$ cat config.mk
export PLATFORM = asap7
export DESIGN_NAME = io_periph_bus
export DESIGN_NICKNAME = d
export VERILOG_FILES = /design/src/rtl/io_periph_bus.sv
export SDC_FILE = /design/constraint.sdc
export NUM_CORES = 1
export LEC_CHECK = 0
export BUFFER_PORTS_ARGS = -buffer_cell BUFx2_ASAP7_75t_R
export CAP_MARGIN = 20
export CORE_ASPECT_RATIO = 1.75
export CORE_MARGIN = 3
export CORE_UTILIZATION = 56
export CORNER = BC
export DETAILED_ROUTE_END_ITERATION = 10
export GPL_TIMING_DRIVEN = 0
export PLACE_DENSITY = 0.91
export SLEW_MARGIN = 25
export SYNTH_ARGS = -nofsm -noshare
export SYNTH_HDL_FRONTEND = slang
export SYNTH_SLANG_ARGS = --single-unit
$ cat constraint.sdc
# times in ps, capacitances in fF
create_clock -name clk -period 269 [get_ports clk]
set_clock_uncertainty 5 [all_clocks]
set_input_delay 26.9 -clock clk [delete_from_list [all_inputs] [get_ports clk]]
set_output_delay 26.9 -clock clk [all_outputs]
set_load 5 [all_outputs]
$ cat src/rtl/io_periph_bus.sv
// Memory-mapped IO register block: GPIO bank, SPI port with chip selects, UART registers with RX FIFO.
// States: IDLE = accept request | SPI_WAIT = SPI engine busy | TX_WAIT = stalled on tx_busy | DONE = hold request_done
module io_periph_bus #(
   parameter int GPIO_W   = 8,
   parameter int NUM_CS   = 4,
   parameter int RX_DEPTH = 4,
   parameter int ADDR_W   = 8
) (
   input  logic              clk,
   input  logic              rst_n,
   input  logic              start_request,
   input  logic              is_write,
   input  logic [ADDR_W-1:0] target_address,
   input  logic [31:0]       write_value,
   output logic [31:0]       fetched_value,
   output logic              request_done,
   input  logic [GPIO_W-1:0] gpio_in,
   output logic [GPIO_W-1:0] gpio_out,
   output logic [GPIO_W-1:0] gpio_oe,
   output logic [NUM_CS-1:0] spi_cs_n,
   output logic              spi_start,
   output logic [7:0]        spi_tx_byte,
   input  logic              spi_done,
   input  logic [7:0]        spi_rx_byte,
   output logic              uart_tx_start,
   output logic [7:0]        uart_tx_byte,
   input  logic              uart_tx_done,
   input  logic              uart_rx_valid,
   input  logic [7:0]        uart_rx_byte
);

   localparam int AW = (RX_DEPTH > 1) ? $clog2(RX_DEPTH) : 1;
   localparam logic [ADDR_W-3:0] W_GPIO_OUT  = (ADDR_W-2)'(0);
   localparam logic [ADDR_W-3:0] W_GPIO_OE   = (ADDR_W-2)'(1);
   localparam logic [ADDR_W-3:0] W_GPIO_IN   = (ADDR_W-2)'(2);
   localparam logic [ADDR_W-3:0] W_SPI_CS    = (ADDR_W-2)'(3);
   localparam logic [ADDR_W-3:0] W_SPI_DATA  = (ADDR_W-2)'(4);
   localparam logic [ADDR_W-3:0] W_UART_STAT = (ADDR_W-2)'(5);
   localparam logic [ADDR_W-3:0] W_UART_TX   = (ADDR_W-2)'(6);
   localparam logic [ADDR_W-3:0] W_UART_RX   = (ADDR_W-2)'(7);

   typedef enum logic [1:0] {IDLE, SPI_WAIT, TX_WAIT, DONE} state_t;
   state_t state, state_nx;

   logic [ADDR_W-3:0] waddr;
   logic [GPIO_W-1:0] gpio_out_r, gpio_oe_r, gpio_meta, gpio_sync;
   logic [NUM_CS-1:0] cs_mask;
   logic              cs_hold;
   logic [7:0]        spi_rx_last, pend_byte, tx_byte_nx;
   logic              tx_busy, overflow;
   logic [31:0]       rdata_r, rd_mux;
   logic              acc, tx_go, spi_go, to_txwait, rx_cap;
   logic              wr_acc, rd_acc, pop, push, ovf_set;
   logic [7:0]        fifo_mem [RX_DEPTH];
   logic [AW:0]       wr_ptr, rd_ptr;
   logic              fifo_empty, fifo_full;
   logic              unused_bits;

   assign waddr       = target_address[ADDR_W-1:2];
   assign unused_bits = ^{write_value, target_address};

   assign fifo_empty = (wr_ptr == rd_ptr);
   assign fifo_full  = (wr_ptr[AW] != rd_ptr[AW]) && (wr_ptr[AW-1:0] == rd_ptr[AW-1:0]);

   assign wr_acc  = acc && is_write;
   assign rd_acc  = acc && !is_write;
   assign pop     = rd_acc && (waddr == W_UART_RX) && !fifo_empty;
   assign push    = uart_rx_valid && (!fifo_full || pop);
   assign ovf_set = uart_rx_valid && fifo_full && !pop;

   always_comb begin
      state_nx  = state;
      acc       = 1'b0;
      tx_go     = 1'b0;
      spi_go    = 1'b0;
      to_txwait = 1'b0;
      rx_cap    = 1'b0;
      case (state)
         IDLE: if (start_request) begin
            if (is_write && waddr == W_SPI_DATA) begin
               spi_go   = 1'b1;
               state_nx = SPI_WAIT;
            end else if (is_write && waddr == W_UART_TX && tx_busy) begin
               to_txwait = 1'b1;
               state_nx  = TX_WAIT;
            end else begin
               acc      = 1'b1;
               tx_go    = is_write && (waddr == W_UART_TX);
               state_nx = DONE;
            end
         end
         SPI_WAIT: if (spi_done) begin
            rx_cap   = 1'b1;
            state_nx = DONE;
         end
         TX_WAIT: if (!tx_busy) begin
            tx_go    = 1'b1;
            state_nx = DONE;
         end
         DONE: if (!start_request) state_nx = IDLE;
         default: state_nx = IDLE;
      endcase
   end

   always_comb begin
      rd_mux = '0;
      case (waddr)
         W_GPIO_OUT:  rd_mux = 32'(gpio_out_r);
         W_GPIO_OE:   rd_mux = 32'(gpio_oe_r);
         W_GPIO_IN:   rd_mux = 32'(gpio_sync & ~gpio_oe_r);
         W_SPI_CS: begin
            rd_mux[NUM_CS-1:0] = cs_mask;
            rd_mux[31]         = cs_hold;
         end
         W_SPI_DATA:  rd_mux = {24'h0, spi_rx_last};
         W_UART_STAT: rd_mux = {28'h0, overflow, fifo_full, !fifo_empty, tx_busy};
         W_UART_TX:   rd_mux = {24'h0, uart_tx_byte};
         W_UART_RX:   if (!fifo_empty) rd_mux = {24'h0, fifo_mem[rd_ptr[AW-1:0]]};
         default:     rd_mux = '0;
      endcase
   end

   // A stalled write sends the byte captured on entry, not whatever is on the bus later
   assign tx_byte_nx = (state == TX_WAIT) ? pend_byte : write_value[7:0];

   always_ff @(posedge clk or negedge rst_n) begin
      if (!rst_n) begin
         state         <= IDLE;
         gpio_out_r    <= '0;
         gpio_oe_r     <= '0;
         gpio_meta     <= '0;
         gpio_sync     <= '0;
         cs_mask       <= '0;
         cs_hold       <= 1'b0;
         spi_tx_byte   <= '0;
         spi_rx_last   <= '0;
         pend_byte     <= '0;
         uart_tx_byte  <= '0;
         uart_tx_start <= 1'b0;
         tx_busy       <= 1'b0;
         overflow      <= 1'b0;
         rdata_r       <= '0;
         wr_ptr        <= '0;
         rd_ptr        <= '0;
      end else begin
         state         <= state_nx;
         gpio_meta     <= gpio_in;
         gpio_sync     <= gpio_meta;
         uart_tx_start <= tx_go;
         if (state == IDLE && start_request) rdata_r <= rd_acc ? rd_mux : '0;
         if (wr_acc && waddr == W_GPIO_OUT) gpio_out_r <= write_value[GPIO_W-1:0];
         if (wr_acc && waddr == W_GPIO_OE)  gpio_oe_r  <= write_value[GPIO_W-1:0];
         if (wr_acc && waddr == W_SPI_CS) begin
            cs_mask <= write_value[NUM_CS-1:0];
            cs_hold <= write_value[31];
         end
         if (spi_go)    spi_tx_byte <= write_value[7:0];
         if (rx_cap)    spi_rx_last <= spi_rx_byte;
         if (to_txwait) pend_byte   <= write_value[7:0];
         if (tx_go)     uart_tx_byte <= tx_byte_nx;
         if (tx_go)             tx_busy <= 1'b1;
         else if (uart_tx_done) tx_busy <= 1'b0;
         if (ovf_set) overflow <= 1'b1;
         else if (wr_acc && waddr == W_UART_STAT && write_value[3]) overflow <= 1'b0;
         if (push) wr_ptr <= wr_ptr + 1'b1;
         if (pop)  rd_ptr <= rd_ptr + 1'b1;
      end
   end

   always_ff @(posedge clk) begin
      if (push) fifo_mem[wr_ptr[AW-1:0]] <= uart_rx_byte;
   end

   assign fetched_value = rdata_r;
   assign request_done  = (state == DONE);
   assign spi_start     = (state == SPI_WAIT);
   assign gpio_out      = gpio_out_r & gpio_oe_r;
   assign gpio_oe       = gpio_oe_r;
   assign spi_cs_n      = ~(cs_mask & {NUM_CS{cs_hold | spi_start}});

endmodule

==> results.sh, run 1 <==
export IMPL_timing_critical_path_to="uart_tx_byte[2]$_DFFE_PN0P_"
export IMPL_fraction_of_post_synthesis_cell_area_in_the_top_cell_type_by_area_pct=39.1
export IMPL_hpwlAfterDp_um=1720
export IMPL_port_buffer_count=91
export IMPL_post_synth_top_area_cell="DFFASRHQNx1_ASAP7_75t_R"
export IMPL_cellPowerDensity_mw_per_mm2=25400
export IMPL_max_freq_mhz=3910
export IMPL_regArea_um2=43.1
export IMPL_place_gp_congestion=0.598
export IMPL_cellInternalPower_mw=1.94
export IMPL_cts_tree="done"
export IMPL_die_w_um=15.4
export IMPL_layout_worst_path_cycle_share_pct=95.0
export IMPL_num_antenna_cells=0
export IMPL_detailroute_wirelength_m3_um=1250
export IMPL_io_pins=142
export IMPL_critical_path_slowest_cell="DFFASRHQNx1_ASAP7_75t_R"
export IMPL_critPathCaptureType="flop"
export IMPL_critical_path_peak_fanout=10
export IMPL_layout_cells_non_filler=1062
export IMPL_worst_ep_required_time_ps=311
export IMPL_chipHeight_um=22.4
export IMPL_critPathLaunch="state[0]$_DFFE_PN0P_"
export IMPL_syn_inst=599
export IMPL_routed_via_count=6860
export IMPL_timing_hold_worst_start="uart_rx_byte[3]"
export IMPL_irDropWorstVdd_v=0.00942
export IMPL_cts_path_max_buffers=2
export IMPL_multi_input_area_um2=34.9
export IMPL_postCtsResizedCells=0
export IMPL_cts_root_buf="BUFx4_ASAP7_75t_R"
export IMPL_grt_pass1_wl_um=3470
export IMPL_die_area_um2=345
export IMPL_syn_avg_cell_area_um2=0.144
export IMPL_setup_reg_to_reg_worst_slack_ps=13
export IMPL_dr_pass1_iters=4
export IMPL_totalNegativeSetupSlack_ps=0
export IMPL_synth_warnings=1
export IMPL_power_static_leakage_nw=67.0
export IMPL_setup_repair_after_global_routing_missed_its_margin="no"
export IMPL_layout_commonest_cell="BUFx2_ASAP7_75t_R"
export IMPL_routed_wire_length_per_instance_um=2.15
export IMPL_yosys_register_bits=121
export IMPL_commonest_cells_after_routing_fill_and_taps_aside="BUFx2_ASAP7_75t_R, DFFASRHQNx1_ASAP7_75t_R, TIEHIx1_ASAP7_75t_R"
export IMPL_p_comb_share_pct=35.0
export IMPL_fin_hold_ws_ps=0.937
export IMPL_cts_inserted_buffers=17
export IMPL_seq_power_share_pct=37.4
export IMPL_worst_setup_path_type="flop to flop"
export IMPL_detailroute_wirelength_m4_um=271
export IMPL_fill_cells=605
export IMPL_worst_slew_margin_rel_pct=75.1
export IMPL_worst_setup_path_start_kind="flop"
export IMPL_initial_core_util_pct=58.0
export IMPL_row_count=59
export IMPL_grt_pass1_vias=6493
export IMPL_areaGrowthSynthToFinish_pct=33.6
export IMPL_min_path_type="primary input to flop"
export IMPL_slew_viol_final=0
export IMPL_critical_path_most_common_cell="BUFx4f_ASAP7_75t_R"
export IMPL_fin_crit_ps=256
export IMPL_clk_pin_slew_worst_paths_ps=11
export IMPL_mappedNetlistArea_um2=86.3
export IMPL_switchingPower_mw=0.992
export IMPL_share_of_power_burned_in_the_clock_network_pct=27.6
export IMPL_timing_rr_start="state[0]$_DFFE_PN0P_"
export IMPL_final_layout_size_suffix_gt1_share_pct=41.7
export IMPL_report_final_hold_viol_count=0
export IMPL_dpl_cell_count=920
export IMPL_crit_reg2reg_capture="uart_tx_byte[2]$_DFFE_PN0P_"
export IMPL_critPathMaxStageDelay_ps=41
export IMPL_fp_coreArea_um2=149
export IMPL_maxCapViolCount=0
export IMPL_post_synth_num_cell_types=40
export IMPL_grt_max_degree=46
export IMPL_m2Wirelength_um=618
export IMPL_via_per_inst=6.46
export IMPL_antenna_violating_nets_post_route=0
export IMPL_final_setup_viol_count=0
export IMPL_cts_sink_count=121
export IMPL_post_layout_total_power_mw=2.93
export IMPL_deepest_level_of_the_cts_h_tree=4
export IMPL_ys_top_cells_by_area="DFFASRHQNx1_ASAP7_75t_R, DFFHQNx1_ASAP7_75t_R, NAND2x1_ASAP7_75t_R"
export IMPL_yosysSeqAreaShare_pct=49.9
export IMPL_detail_route_iter0_violations=124
export IMPL_clkLatencyLatePin_ps=62
export IMPL_tightestPinTransition_ps=79.7
export IMPL_yosys_most_used_dff="DFFASRHQNx1_ASAP7_75t_R"
export IMPL_fin_util_pct=77.5
export IMPL_synthArstFlopShare_pct=73.6
export IMPL_status="completed"
export IMPL_reg2reg_depth=10
export IMPL_remaining_drc_errors=0
export IMPL_finalWirelength_um=2280
export IMPL_crit_path_cell_trace="BUFx4f > AND3x2 > BUFx6f > NAND2x1 > OR2x2 > AO21x1 > BUFx4f > INVx4 > OA211x2 > AOI21x1"
export IMPL_finish_net_count=1002
export IMPL_critPathArrivalTime_ps=297
export IMPL_switching_share_pct=33.9
export IMPL_globalRoute_totalOverflow=0
export IMPL_grt_total_usage_pct=7.95
==> worst max-delay path: cells and delay by family, from the launching register on <==
family	cells	cell delay, ps
buffers and inverters	4	70
AO/OA/AOI/OAI	3	57
AND/OR/NAND/NOR	3	55
flip-flops	1	41
==> worst min path at each step <==
| stage | slack (ps) | depth (start not counted) | end |
|---|---|---|---|
| 2_1_floorplan | 5 | 0 | cs_hold$_DFFE_PN0P_ |
| 3_3_place_gp | 23 | 1 | gpio_meta[0]$_DFF_PN0_ |
| 3_5_place_dp | 15 | 1 | gpio_meta[7]$_DFF_PN0_ |
| 4_1_cts | 0.2 | 4 | fifo_mem[3][1]$_DFFE_PP_ |
| 5_1_grt | 0.06 | 4 | fifo_mem[0][2]$_DFFE_PP_ |
| 6_report | 0.9 | 4 | fifo_mem[3][3]$_DFFE_PP_ |
==> metrics by stage <==
stage | instance area [um^2] | setup WS [ps]
floorplan | 91.1 | 42.3
global placement | 101 | 27.5
detailed placement | 102 | 23.2
CTS | 115 | 19.9
global route | 115 | 13.0
finish | 115 | 13.4
==> what timing repair did <==
item | in CTS | in global routing
hold endpoints to repair | 160 | 5
setup endpoints to repair | 0 | 0
setup buffers | 0 | 0
hold buffers | 107 | 3
==> power groups by stage <==
stage	logic, mW	registers (mW)	clock network [mW]
after floorplan	0.770	1.09	0
after global placement	0.924	1.11	0
after detailed placement	0.943	1.11	0
after CTS	1.02	1.09	0.803
after global routing	1.07	1.11	0.828
final	1.03	1.10	0.807
==> area by class of cell <==
cell class,count,area share [%]
Sequential cell,121,37.4
Multi-Input combinational cell,343,30.3
Timing Repair Buffer,203,13.3
Clock buffer,26,4.30
Tie cell,112,4.25
Buffer,55,4.10
Inverter,78,3.02
Tap cell,118,2.98
Clock inverter,6,0.405
==> registers in the layout, indices dropped and copies added (netlist names) <==
register and cells:
rd_ptr 3, tx_busy 1, wr_ptr 3, fetched_value 9, fifo_mem 32, gpio_meta 8
overflow 1, gpio_out_r 8, spi_rx_last 8, uart_tx_byte 8, uart_tx_start 1, state 2
spi_tx_byte 8, cs_mask 4, pend_byte 8, gpio_sync 8, gpio_oe 8, cs_hold 1
==> kinds of logic (layout without fill, tap and decap cells) <==
family	after synthesis	count (layout)	share of synthesized area, %
AOI/OAI and AO/OA	166	166	21.1
xor gates and xnor gates	8	8	1.49
buffers and inverters	133	368	9.51
DFF	121	121	49.9
other	2	112	0.101
and+or+nand+nor	169	169	17.9
==> per-layer routing <==
metal	track usage [%]	part of all wire [%]	up-vias
M2	13.3	27	3674
M7	0	0	-
M4	3.16	12	111
M1	-	-	2523
M6	0	0	0
M5	3.42	6.1	4
M3	18.3	55	548
==> Yosys cell counts (all sizes together), types with 5 or more instances <==
cell type and n:
OAI22 11, AND3 13, AO21 55, OR4 9
OA211 28, AND2 6, OR2 7, NAND2 63
DFFASRHQN 89, AOI21 9, NOR2 52, DFFHQN 32
INV 78, XOR2 5, OA222 5, BUF 55
OAI21 11, OA21 35, OR3 12
No activity file was read; power rests on OpenSTA's default activity.
==> run 2: changes to the inputs <==
==> constraint.sdc (replaced) <==
# times in ps, capacitances in fF
create_clock -name clk -period 240 [get_ports clk]
set_clock_uncertainty 5 [all_clocks]
set_input_delay 24 -clock clk [delete_from_list [all_inputs] [get_ports clk]]
set_output_delay 24 -clock clk [all_outputs]
set_load 5 [all_outputs]
==> run 2 against run 1 <==
  * Wire length rose by 0.31%
  * Hold slack about the same
  * Via count grew 1.6%
  * Register-to-register slack lost 12 ps
  * Largest cell class unchanged
  * Largest power group unchanged
==> results.sh, run 2 (synthesis results as in run 1) <==
export IMPL_status="completed"
export IMPL_crit_reg2reg_capture="uart_tx_byte[2]$_DFFE_PN0P_"
export IMPL_areaGrowthSynthToFinish_pct=35.1
export IMPL_reg2reg_depth=10
export IMPL_deepest_level_of_the_cts_h_tree=4
export IMPL_worst_ep_required_time_ps=281
export IMPL_min_path_type="primary input to flop"
export IMPL_slew_viol_final=0
export IMPL_grt_total_usage_pct=7.94
export IMPL_maxCapViolCount=0
export IMPL_report_final_hold_viol_count=0
export IMPL_layout_cells_non_filler=1077
export IMPL_cts_root_buf="BUFx4_ASAP7_75t_R"
export IMPL_timing_rr_start="state[1]$_DFFE_PN0P_"
export IMPL_critPathCaptureType="flop"
export IMPL_finish_net_count=1017
export IMPL_critical_path_peak_fanout=10
export IMPL_seq_power_share_pct=37.0
export IMPL_dr_pass1_iters=4
export IMPL_die_area_um2=345
export IMPL_setup_reg_to_reg_worst_slack_ps=1
export IMPL_timing_hold_worst_start="write_value[0]"
export IMPL_fin_util_pct=78.3
export IMPL_dpl_cell_count=920
export IMPL_switching_share_pct=33.8
export IMPL_fp_coreArea_um2=149
export IMPL_port_buffer_count=91
export IMPL_routed_wire_length_per_instance_um=2.13
export IMPL_p_comb_share_pct=35.7
export IMPL_cts_inserted_buffers=17
export IMPL_irDropWorstVdd_v=0.0107
export IMPL_finalWirelength_um=2290
export IMPL_tightestPinTransition_ps=75.9
export IMPL_critPathArrivalTime_ps=280
export IMPL_routed_via_count=6968
export IMPL_die_w_um=15.4
export IMPL_cellPowerDensity_mw_per_mm2=28500
export IMPL_row_count=59
export IMPL_commonest_cells_after_routing_fill_and_taps_aside="BUFx2_ASAP7_75t_R, DFFASRHQNx1_ASAP7_75t_R, TIEHIx1_ASAP7_75t_R"
export IMPL_clk_pin_slew_worst_paths_ps=11
export IMPL_initial_core_util_pct=58.0
export IMPL_layout_commonest_cell="BUFx2_ASAP7_75t_R"
export IMPL_num_antenna_cells=0
export IMPL_max_freq_mhz=4190
export IMPL_worst_slew_margin_rel_pct=76.3
export IMPL_via_per_inst=6.47
export IMPL_remaining_drc_errors=0
export IMPL_grt_pass1_wl_um=3480
export IMPL_cts_sink_count=121
export IMPL_detail_route_iter0_violations=115
export IMPL_chipHeight_um=22.4
export IMPL_antenna_violating_nets_post_route=0
export IMPL_hpwlAfterDp_um=1720
export IMPL_largest_register_ffs=32
export IMPL_layout_worst_path_cycle_share_pct=99.5
export IMPL_grt_pass1_vias=6588
export IMPL_timing_hold_worst_path_depth=5
export IMPL_switchingPower_mw=1.12
export IMPL_fill_cells=584
export IMPL_globalRoute_totalOverflow=0
export IMPL_fin_crit_ps=239
export IMPL_worst_hold_path_endpoint="uart_tx_byte[0]$_DFFE_PN0P_"
export IMPL_worst_setup_path_type="flop to flop"
export IMPL_cts_tree="done"
export IMPL_place_gp_congestion=0.598
export IMPL_clkLatencyLatePin_ps=62
export IMPL_final_layout_size_suffix_gt1_share_pct=42.8
export IMPL_power_static_leakage_nw=68.0
export IMPL_totalNegativeSetupSlack_ps=0
export IMPL_final_setup_viol_count=0
export IMPL_cellInternalPower_mw=2.20
export IMPL_io_pins=142
export IMPL_cts_path_max_buffers=2
export IMPL_worst_setup_path_start_kind="flop"
export IMPL_grt_max_degree=46
export IMPL_share_of_power_burned_in_the_clock_network_pct=27.3
run 2: worst max-delay path, stage by stage, from the launching register on:
cell	delay [ps]
DFFASRHQNx1_ASAP7_75t_R	39
BUFx3_ASAP7_75t_R	20
AND3x2_ASAP7_75t_R	16
BUFx6f_ASAP7_75t_R	17
NAND2x2_ASAP7_75t_R	14
OR2x2_ASAP7_75t_R	16
AO21x1_ASAP7_75t_R	16
BUFx6f_ASAP7_75t_R	18
INVx4_ASAP7_75t_R	11
OA211x2_ASAP7_75t_R	31
AOI21x1_ASAP7_75t_R	9
run 2: layer usage:
metal	track usage [%]	routed length, um
M7	0	0
M6	0	0
M5	3.48	146
M4	3.16	284
M3	18.4	1240
M2	13.2	616
run 2: area by class of cell:
cell class | count | area (um^2) | share of cell area [%]
Sequential cell | 121 | 43.1 | 36.9
Timing Repair Buffer | 221 | 16.7 | 14.3
Inverter | 78 | 3.48 | 2.99
Tap cell | 118 | 3.44 | 2.95
Clock inverter | 6 | 0.467 | 0.400
Multi-Input combinational cell | 343 | 35.0 | 30.0
Tie cell | 112 | 4.90 | 4.20
Clock buffer | 26 | 4.96 | 4.25
Buffer | 52 | 4.56 | 3.91
run 2: how the worst max path moves through the flow:
| stage | startpoint | end | cells after the start |
|---|---|---|---|
| after floorplan | rd_ptr[0]$_DFFE_PN0P_ | wr_ptr[2]$_DFFE_PN0P_ | 8 |
| after global placement | rd_ptr[0]$_DFFE_PN0P_ | wr_ptr[2]$_DFFE_PN0P_ | 8 |
| after detailed placement | rd_ptr[0]$_DFFE_PN0P_ | wr_ptr[2]$_DFFE_PN0P_ | 8 |
| after CTS | rd_ptr[0]$_DFFE_PN0P_ | fifo_mem[2][5]$_DFFE_PP_ | 8 |
| after global routing | state[1]$_DFFE_PN0P_ | spi_tx_byte[7]$_DFFE_PN0P_ | 9 |
| final | state[1]$_DFFE_PN0P_ | uart_tx_byte[2]$_DFFE_PN0P_ | 10 |
run 2: through the flow:
stage	power, mW	instance area, um^2	hold WS (ps)	setup WS, ps
6_report	3.32	117	0.911	1.25
3_3_place_gp	2.27	101	20.2	-1.45
5_1_grt	3.40	117	0.0106	-0.0648
4_1_cts	3.28	116	0.502	0.351
2_1_floorplan	2.08	91.1	2.10	13.3
3_5_place_dp	2.30	102	12.5	-5.80
run 2: timing repair:
action / in CTS / in global routing
pin swaps: 0 / 2
resized for setup: 3 / 3
hold endpoints to repair: 181 / 6
endpoints found under the setup margin: 14 / 19
hold buffers: 118 / 5
setup buffers: 0 / 5
run 2: power by group through the flow:
| stage | Sequential (mW) | Combinational, mW | Clock [mW] |
|---|---|---|---|
| final | 1.23 | 1.19 | 0.906 |
| after global routing | 1.24 | 1.23 | 0.929 |
| after CTS | 1.23 | 1.15 | 0.900 |
| after detailed placement | 1.24 | 1.06 | 0 |
| after global placement | 1.24 | 1.04 | 0 |
| after floorplan | 1.22 | 0.862 | 0 |
==> run 3: changes to the inputs <==
==> constraint.sdc (replaced) <==
# times in ps, capacitances in fF
create_clock -name clk -period 230 [get_ports clk]
set_clock_uncertainty 5 [all_clocks]
set_input_delay 23 -clock clk [delete_from_list [all_inputs] [get_ports clk]]
set_output_delay 23 -clock clk [all_outputs]
set_load 5 [all_outputs]
==> run 3 against run 2 <==
  * Global-route usage grew 0.13 points
  * Via count is 1.3% higher
  * Flip-flop and latch count unchanged
  * Critical path depth decreased by 2
  * Sequential share of layout area is 0.12 points lower
  * Wire length rose by 2.3%
  * First-iteration DRC count is 12% higher
  * Hold slack better by 1.4 ps
  * Clock power grew 4.1%
  * Non-clock buffer count increased by 1
==> results.sh, run 3 (synthesis results as in run 1) <==
export IMPL_seq_power_share_pct=37.0
export IMPL_crit_path_cell_trace="BUFx6f > XOR2x2 > OR3x1 > AO31x2 > AND4x1 > BUFx4f > NOR2x1 > AO21x1"
export IMPL_irDropWorstVdd_v=0.0114
export IMPL_layout_worst_path_cycle_share_pct=98.5
export IMPL_dr_pass1_iters=4
export IMPL_switchingPower_mw=1.18
export IMPL_routed_wire_length_per_instance_um=2.17
export IMPL_die_w_um=15.4
export IMPL_via_per_inst=6.55
export IMPL_setup_repair_after_global_routing_missed_its_margin="no"
export IMPL_critical_path_n_buffers_inverters=2
export IMPL_chipHeight_um=22.4
export IMPL_clkLatencyLatePin_ps=62
export IMPL_cts_sink_count=121
export IMPL_antenna_violating_nets_post_route=0
export IMPL_worst_setup_path_start_kind="flop"
export IMPL_placement_cell_area_um2=102
export IMPL_multi_input_area_um2=35.1
export IMPL_worst_path_dominant_cell_family="simple AND/OR/NAND/NOR gates"
export IMPL_min_path_type="primary input to flop"
export IMPL_initial_core_util_pct=58.0
export IMPL_num_antenna_cells=0
export IMPL_critPathArrivalTime_ps=278
export IMPL_critical_path_peak_fanout=16
export IMPL_io_pins=142
export IMPL_fin_crit_ps=227
export IMPL_regArea_um2=43.1
export IMPL_cts_root_buf="BUFx4_ASAP7_75t_R"
export IMPL_fp_coreArea_um2=149
export IMPL_slew_viol_final=0
export IMPL_hpwlAfterDp_um=1720
export IMPL_grt_pass1_vias=6567
export IMPL_worst_setup_path_type="flop to flop"
export IMPL_finish_net_count=1018
export IMPL_commonest_cells_after_routing_fill_and_taps_aside="BUFx2_ASAP7_75t_R, DFFASRHQNx1_ASAP7_75t_R, TIEHIx1_ASAP7_75t_R"
export IMPL_cellInternalPower_mw=2.30
export IMPL_critPathMaxStageDelay_ps=44
export IMPL_critPathCaptureType="flop"
export IMPL_die_area_um2=345
export IMPL_largest_register_ffs=32
export IMPL_switching_share_pct=33.9
export IMPL_final_setup_viol_count=0
export IMPL_worst_slew_margin_rel_pct=78.0
export IMPL_globalRoute_totalOverflow=0
export IMPL_maxCapViolCount=0
export IMPL_place_gp_congestion=0.598
export IMPL_row_count=59
export IMPL_power_static_leakage_nw=68.4
export IMPL_grt_pass1_wl_um=3520
export IMPL_areaGrowthSynthToFinish_pct=35.5
export IMPL_reg2reg_depth=8
export IMPL_layout_cells_non_filler=1078
export IMPL_share_of_power_burned_in_the_clock_network_pct=27.1
export IMPL_fill_cells=576
export IMPL_fin_util_pct=78.6
export IMPL_layout_commonest_cell="BUFx2_ASAP7_75t_R"
export IMPL_finalWirelength_um=2340
export IMPL_detail_route_iter0_violations=129
export IMPL_path_depth=8
export IMPL_port_buffer_count=91
export IMPL_status="completed"
export IMPL_grt_max_degree=46
export IMPL_timing_hold_worst_path_depth=5
export IMPL_routed_via_count=7062
export IMPL_fin_hold_ws_ps=2.30
export IMPL_critical_path_slowest_cell="DFFASRHQNx1_ASAP7_75t_R"
export IMPL_grt_total_usage_pct=8.07
export IMPL_worst_ep_required_time_ps=281
export IMPL_remaining_drc_errors=0
export IMPL_cts_tree="done"
export IMPL_cellPowerDensity_mw_per_mm2=29700
export IMPL_cts_path_max_buffers=2
export IMPL_max_freq_mhz=4410
export IMPL_p_comb_share_pct=35.9
export IMPL_report_final_hold_viol_count=0
export IMPL_post_layout_total_power_mw=3.47
export IMPL_design_area_um2=117
export IMPL_dpl_cell_count=920
export IMPL_clk_pin_slew_worst_paths_ps=11
export IMPL_tightestPinTransition_ps=70.5
export IMPL_deepest_level_of_the_cts_h_tree=4
export IMPL_final_layout_size_suffix_gt1_share_pct=42.9
export IMPL_cts_inserted_buffers=17
[run 3: final cells by class]
class,instances,area share (%)
Buffer,51,3.96
Clock buffer,26,4.24
Clock inverter,6,0.399
Inverter,78,2.98
Multi-Input combinational cell,343,30.0
Sequential cell,121,36.8
Tap cell,118,2.94
Tie cell,112,4.19
Timing Repair Buffer,223,14.4
[run 3: final timing paths]
path | startpoint | to | slack (ps)
min | gpio_in[7] | gpio_meta[7]$_DFF_PN0_ | 2
max | rd_ptr[0]$_DFFE_PN0P_ | fifo_mem[0][4]$_DFFE_PP_ | 3
max reg2reg | rd_ptr[0]$_DFFE_PN0P_ | fifo_mem[0][4]$_DFFE_PP_ | 3
min in group asynchronous | rst_n | gpio_meta[7]$_DFF_PN0_ | 6
max in group asynchronous | rst_n | tx_busy$_DFFE_PN0P_ | 137
min reg2reg | gpio_meta[0]$_DFF_PN0_ | gpio_sync[0]$_DFF_PN0_ | 25
[run 3: power by group through the flow]
stage	Combinational, mW	Sequential, mW	Clock, mW
2_1_floorplan	0.900	1.27	0
3_3_place_gp	1.08	1.29	0
3_5_place_dp	1.10	1.30	0
4_1_cts	1.21	1.28	0.939
5_1_grt	1.29	1.29	0.968
6_report	1.25	1.28	0.943
[run 3: routing by layer]
metal,up-vias,track usage [%],wire [um]
M1,2555,-,-
M2,3760,13.6,639
M3,616,18.6,1270
M4,131,3.10,284
M5,0,3.57,148
M6,0,0,0
M7,-,0,0
[run 3: timing repair]
item                       in CTS  in global routing
pin swaps                       2                  2
resized for setup               6                  8
hold endpoints to repair      188                  8
setup buffers                   2                  2
setup endpoints to repair      39                 45
hold buffers                  121                  5
[run 3: worst reg2reg max path: cells and delay by family (launching register included)]
family,cells,stage delay (ps)
flops,1,44
compound gates,2,40
xor+xnor,1,28
simple gates,3,62
buf+inv,2,43
[run 3: metrics by stage]
stage,worst slack (ps),TNS [ps]
2_1_floorplan,3.26,0
3_3_place_gp,-11.5,-207
3_5_place_dp,-15.8,-307
4_1_cts,0.500,0
5_1_grt,0.270,0
6_report,3.41,0
